--- src/rtl/spi_pkg.sv ---
// Shared definitions for the SPI master: controller states, byte width and
// the default sclk half-period.
package spi_pkg;

    localparam int BYTE_W          = 8;
    localparam int CLK_DIV_DEFAULT = 2;

    typedef enum logic [2:0] {
        IDLE,
        LOW,
        HIGH,
        WAIT,
        TRAIL,
        GAP
    } state_t;

endpackage

--- src/rtl/spi_sclk_gen.sv ---
// Half-period timer: load starts a CLK_DIV-cycle interval and expire pulses
// for one cycle during its final clk cycle.
module spi_sclk_gen
    import spi_pkg::*;
#(
    parameter int CLK_DIV = CLK_DIV_DEFAULT
) (
    input  logic clk,
    input  logic rst,
    input  logic load,
    output logic expire
);

    localparam logic [7:0] RELOAD = 8'(CLK_DIV - 1);

    logic [7:0] count;
    logic       active;

    always_ff @(posedge clk) begin
        if (rst) begin
            count  <= 8'd0;
            active <= 1'b0;
        end else if (load) begin
            count  <= RELOAD;
            active <= 1'b1;
        end else if (expire) begin
            active <= 1'b0;
        end else if (count != 8'd0) begin
            count <= count - 8'd1;
        end
    end

    assign expire = active && (count == 8'd0);

endmodule

--- src/rtl/spi_master.sv ---
// Mode-0 SPI master with byte handshake, frames delimited by tx_last, and a
// guaranteed slave-select gap between frames.
module spi_master
    import spi_pkg::*;
#(
    parameter int CLK_DIV = CLK_DIV_DEFAULT
) (
    input  logic              clk,
    input  logic              rst,
    input  logic [BYTE_W-1:0] tx_data,
    input  logic              tx_valid,
    input  logic              tx_last,
    output logic              tx_ready,
    output logic [BYTE_W-1:0] rx_data,
    output logic              rx_valid,
    output logic              busy,
    output logic              spi_sclk,
    output logic              spi_ss,
    output logic              spi_mosi,
    input  logic              spi_miso
);

    state_t            state, state_next;
    logic              load, expire, accept;
    logic [BYTE_W-1:0] tx_shift, rx_shift;
    logic [2:0]        bit_cnt;
    logic              last;

    spi_sclk_gen #(.CLK_DIV(CLK_DIV)) u_sclk_gen (
        .clk    (clk),
        .rst    (rst),
        .load   (load),
        .expire (expire)
    );

    always_comb begin
        state_next = state;
        load       = 1'b0;
        accept     = 1'b0;
        case (state)
            IDLE, WAIT: begin
                if (tx_valid && tx_ready) begin
                    accept     = 1'b1;
                    load       = 1'b1;
                    state_next = LOW;
                end
            end
            LOW: begin
                if (expire) begin
                    load       = 1'b1;
                    state_next = HIGH;
                end
            end
            HIGH: begin
                if (expire) begin
                    if (bit_cnt != 3'd7) begin
                        load       = 1'b1;
                        state_next = LOW;
                    end else if (last) begin
                        load       = 1'b1;
                        state_next = TRAIL;
                    end else begin
                        state_next = WAIT;
                    end
                end
            end
            TRAIL: begin
                if (expire) begin
                    load       = 1'b1;
                    state_next = GAP;
                end
            end
            GAP: begin
                if (expire) state_next = IDLE;
            end
            default: state_next = IDLE;
        endcase
    end

    always_ff @(posedge clk) begin
        if (rst) begin
            state    <= IDLE;
            tx_shift <= '0;
            rx_shift <= '0;
            bit_cnt  <= 3'd0;
            last     <= 1'b0;
            rx_data  <= '0;
            rx_valid <= 1'b0;
        end else begin
            state    <= state_next;
            rx_valid <= 1'b0;
            if (accept) begin
                tx_shift <= tx_data;
                last     <= tx_last;
                bit_cnt  <= 3'd0;
            end
            // Sample miso on the edge that raises sclk.
            if (state == LOW && expire) rx_shift <= {rx_shift[BYTE_W-2:0], spi_miso};
            if (state == HIGH && expire) begin
                if (bit_cnt != 3'd7) begin
                    bit_cnt  <= bit_cnt + 3'd1;
                    tx_shift <= {tx_shift[BYTE_W-2:0], 1'b0};
                end else begin
                    rx_data  <= rx_shift;
                    rx_valid <= 1'b1;
                end
            end
        end
    end

    // Outputs are registered copies of what the next state implies.
    always_ff @(posedge clk) begin
        if (rst) begin
            tx_ready <= 1'b1;
            busy     <= 1'b0;
            spi_ss   <= 1'b1;
            spi_sclk <= 1'b0;
            spi_mosi <= 1'b0;
        end else begin
            tx_ready <= (state_next == IDLE) || (state_next == WAIT);
            busy     <= (state_next != IDLE);
            spi_ss   <= (state_next == IDLE) || (state_next == GAP);
            spi_sclk <= (state_next == HIGH);
            if (accept)
                spi_mosi <= tx_data[BYTE_W-1];
            else if (state == HIGH && state_next == LOW)
                spi_mosi <= tx_shift[BYTE_W-2];
            else if (state_next == IDLE || state_next == GAP)
                spi_mosi <= 1'b0;
        end
    end

endmodule

--- config.mk ---
export PLATFORM = ihp-sg13g2
export DESIGN_NAME = spi_master
export DESIGN_NICKNAME = d
export VERILOG_FILES = /design/src/rtl/spi_pkg.sv /design/src/rtl/spi_sclk_gen.sv /design/src/rtl/spi_master.sv
export SDC_FILE = /design/constraint.sdc
export NUM_CORES = 1
export LEC_CHECK = 0
export ABC_CLOCK_PERIOD_IN_PS = 1380
export BUFFER_PORTS_ARGS = -buffer_cell sg13g2_buf_2
export CORE_MARGIN = 20
export CORE_UTILIZATION = 55
export DETAILED_ROUTE_END_ITERATION = 16
export PLACE_DENSITY = 0.78
export SYNTH_ARGS = -nofsm -noshare
export SYNTH_HDL_FRONTEND = slang
export SYNTH_SLANG_ARGS = --single-unit
--- constraint.sdc ---
create_clock -name clk -period 1.38 [get_ports clk]
set_input_delay 0.345 -clock clk [delete_from_list [all_inputs] [get_ports clk]]
set_output_delay 0.345 -clock clk [all_outputs]
set_load 0.05 [all_outputs]
==> metrics list <==
- Avg WL per Cell: 20.6 µm
* Post-cts hold buffer count: 0
- The worst setup path is launched from a register.
* # port buffers: 26
- Via count: 1769
* Vias per cell: 5.39
* Worst slew margin relative to its limit: 0.905
- Once detailed placement completed, the half-perimeter wirelength came to 5.20 mm.
* Tap cells: 0
- For this design the ratio of total power to cell area is 631 nW/µm².
- The pre-antenna-repair detailed-routing pass consisted of 4 iterations.
- In the finished design, the share of the clock period the worst path needs comes to 0.947.
- The region available for standard cell placement spans slightly below 7000 µm².
- For this run, the leading register cell type out of synthesis is sg13g2_dfrbpq_1.
* CTS Root Buffer Type: sg13g2_buf_4
- The first global-routing pass estimated 11.1 mm of wire.
- Total DRC errors in the routed layout: 0
- Finished layout cell area: 4880 µm²
- Kind of path behind the tightest hold check: in -> reg
* Worst-margin pin slew: 0.237 ns
* Synth warn: 1
* Data required time at the worst endpoint: 1.48 ns
- The net count of the finished layout is 340.
- IR analysis of the VDD net gives a maximum drop of 4840 µV.
- CP endpoint kind: register
- Cell area after synthesis: between 4000 and 5000 µm²
* Drt initial violations: ~100
- Setup repair after global routing could not meet its margin everywhere.
- Across every metal layer, demand over resource in global routing totals 0.0619.
* Final design utilization: 0.719
- Mean instance size in the synthesized netlist: 17.6 µm²
- Synthesis inferred 45 register bits.
* Number of nets still failing antenna checks after routing: 0
- Max-cap viol count: 0
* Number of CTS-inserted buffers: 9
- The smallest clock period supported by the final layout is computed as 1.31 ns.
- Total number of clock tree sinks: 45
- For this design the static power due to leakage is approximately 140 nW.
- The floorplan step defined a die boundary enclosing roughly 16000 µm².
- After detailed placement, the total cell area comes to 4670 µm².
- Summed over all layers, the routed wires come to 6.76 mm.
- Final global-route overflow total: 0
- Setup skew after layout: 0.00569 ns
- After routing, the total negative slack on setup checks comes to 0 ns.
- Setup violations remaining at the end of the flow were counted as 0.
- After the flow finishes, the layout carries non-filler instances totaling 328.
- Maximum number of pins on one net before global-route repair: 9
- Along the worst path, the maximum fanout reaches 6.
- Fin worst setup slack: 0.0733 ns
* Number of placed instances with taps included: 311
- The final number of max-transition violations is 0.
- The final number of hold-violating endpoints was 0.
- Fraction of final layout cells with drive strength greater than 1: 0.146
* H-tree depth reported by CTS: 3
- Timing-limited maximum frequency: approximately 770 MHz
- The floorplan has 21 rows.
* Worst slack at placement: 0.0652 ns
- The repair_antennas step left the layout with diodes totalling 0.
- The max-fanout violation count was 0.
- I/O Pins: 27
* Vert. Die Dim: 126 µm
* Start-to-end type of the worst setup path: reg -> reg
- Via count of the first global-routing pass: 1860
* Antenna violations before repair: 0
- Initial cell density of the core: 0.595
- Die span in x: 126 µm
- For this run, the register share of the synthesized area comes to 0.546.
* Synthesis-to-layout area growth: 20.8%
- The filler cells instantiated in the layout total 340.
- At the worst endpoint, the arrival time is 1.40 ns.
* Latest clock arrival within the worst-skew pair: 0.22 ns
* Unique masters post-synth: 31
- TritonCTS clock tree: done
* Routability congestion estimate: 0.483
* Outcome: finished, final reports clean
- The cell count after synthesis came out at 230.
* Clock-pin slew reported for the worst setup and hold paths after clock tree synthesis: 0.05 ns
- Longest Clk Path Bufs: 2
==> synth_stat cells, types with 4 or more instances <==
cell type | count | area [µm²]
sg13g2_or3_1 | 4 | 50.8
sg13g2_a21oi_1 | 15 | 136
sg13g2_nor3_1 | 11 | 99.8
sg13g2_nand2b_1 | 5 | 45.4
sg13g2_o21ai_1 | 8 | 72.6
sg13g2_nand2_1 | 26 | 189
sg13g2_dfrbpq_1 | 45 | 2200
sg13g2_xor2_1 | 4 | 58.1
sg13g2_a221oi_1 | 7 | 102
sg13g2_buf_1 | 5 | 36.3
sg13g2_nand3_1 | 6 | 54.4
sg13g2_xnor2_1 | 4 | 58.1
sg13g2_mux2_1 | 9 | 163
sg13g2_buf_2 | 4 | 36.3
sg13g2_and2_1 | 13 | 118
sg13g2_a22oi_1 | 4 | 43.4
sg13g2_and3_1 | 4 | 50.8
sg13g2_nor2b_1 | 14 | 127
sg13g2_inv_1 | 4 | 21.8
sg13g2_nor2_1 | 23 | 167
==> critical path: stages, from the launching register on <==
cell	delay, ns
sg13g2_dfrbpq_1	0.21
sg13g2_or3_1	0.18
sg13g2_or4_2	0.27
sg13g2_nor2_2	0.12
sg13g2_buf_1	0.10
sg13g2_a22oi_1	0.09
sg13g2_nor2b_1	0.11
sg13g2_a21oi_1	0.10
==> sequential cells by signal, summed over array words and instances (netlist names), 3 cells and up <==
signal            count
state                 3
u_sclk_gen.count      8
bit_cnt               3
rx_data               8
rx_shift              8
tx_shift              7
==> per-layer routing <==
| metal | routed length, µm | track usage | vias to the layer above |
|---|---|---|---|
| Metal2 | 3800 | 0.159 | 768 |
| Metal4 | 141 | 0 | 0 |
| Metal1 | - | - | 975 |
| Metal5 | 0 | 0 | - |
| Metal3 | 2830 | 0.0967 | 26 |
==> layout by cell type, fill, tap and decap left out, types with 2 or more instances in the layout <==
cell type and instances:
sg13g2_or2_1 3, sg13g2_nor2_1 23, sg13g2_a21oi_1 15, sg13g2_nand4_1 2, sg13g2_nor4_2 2, sg13g2_mux2_1 9, sg13g2_a221oi_1 7, sg13g2_nor3_1 11
sg13g2_or3_1 4, sg13g2_nand2b_1 5, sg13g2_inv_1 7, sg13g2_buf_2 28, sg13g2_xnor2_1 4, sg13g2_dfrbpq_1 45, sg13g2_nand2_2 3, sg13g2_o21ai_1 8
sg13g2_and3_1 4, sg13g2_a22oi_1 4, sg13g2_xor2_1 4, sg13g2_and2_1 12, sg13g2_tiehi 45, sg13g2_buf_4 9, sg13g2_nand2_1 24, sg13g2_buf_1 22
sg13g2_nand3_1 6, sg13g2_nor2b_1 14, sg13g2_buf_8 2
==> cells by family after synthesis <==
| kind of cell | share of synthesized area |
|---|---|
| other cells | 0.00180 |
| simple gates | 0.263 |
| xor+xnor | 0.0288 |
| flops | 0.546 |
| mux | 0.0405 |
| buf+inv | 0.0292 |
| compound gates | 0.0908 |
==> area by class of cell <==
| cell class | count | area (µm²) | area share |
|---|---|---|---|
| clock inverter | 3 | 16.3 | 0.00335 |
| multi-input combinational | 170 | 1720 | 0.352 |
| inverter | 4 | 21.8 | 0.00446 |
| clock buffer | 9 | 131 | 0.0268 |
| tie | 45 | 327 | 0.0670 |
| sequential | 45 | 2200 | 0.452 |
| timing repair buffer | 52 | 461 | 0.0945 |
==> worst paths after layout <==
kind	from	endpoint	slack (ns)	cells past startpoint
worst max-delay path	u_sclk_gen.count[1]	u_sclk_gen.active	0.07	7
worst min-delay path	tx_last	last	0.30	3
worst max register to register	u_sclk_gen.count[1]	u_sclk_gen.active	0.07	7
worst min register to register	rx_data[6]	rx_data[6]	0.30	2
==> per-stage QoR <==
| stage | power [mW] | hold WS (ns) |
|---|---|---|
| 3_5_place_dp | 2.57 | 0.292 |
| 2_1_floorplan | 2.44 | 0.273 |
| 5_1_grt | 3.21 | 0.292 |
| 6_report | 3.08 | 0.299 |
| 3_3_place_gp | 2.55 | 0.286 |
| 4_1_cts | 3.08 | 0.289 |
==> power breakdown <==
part	total, mW	switching [mW]	internal [mW]
logic	0.586	0.321	0.264
clock network	0.522	0.276	0.246
registers	1.97	0.0631	1.91
total	3.08	0.660	2.42
==> timing repair <==
item                                    4_1_cts  5_1_grt
gates resized for setup                       0        4
setup buffers                                 0        5
endpoints found under the setup margin        0       21
(Power assumes the default switching activity.)
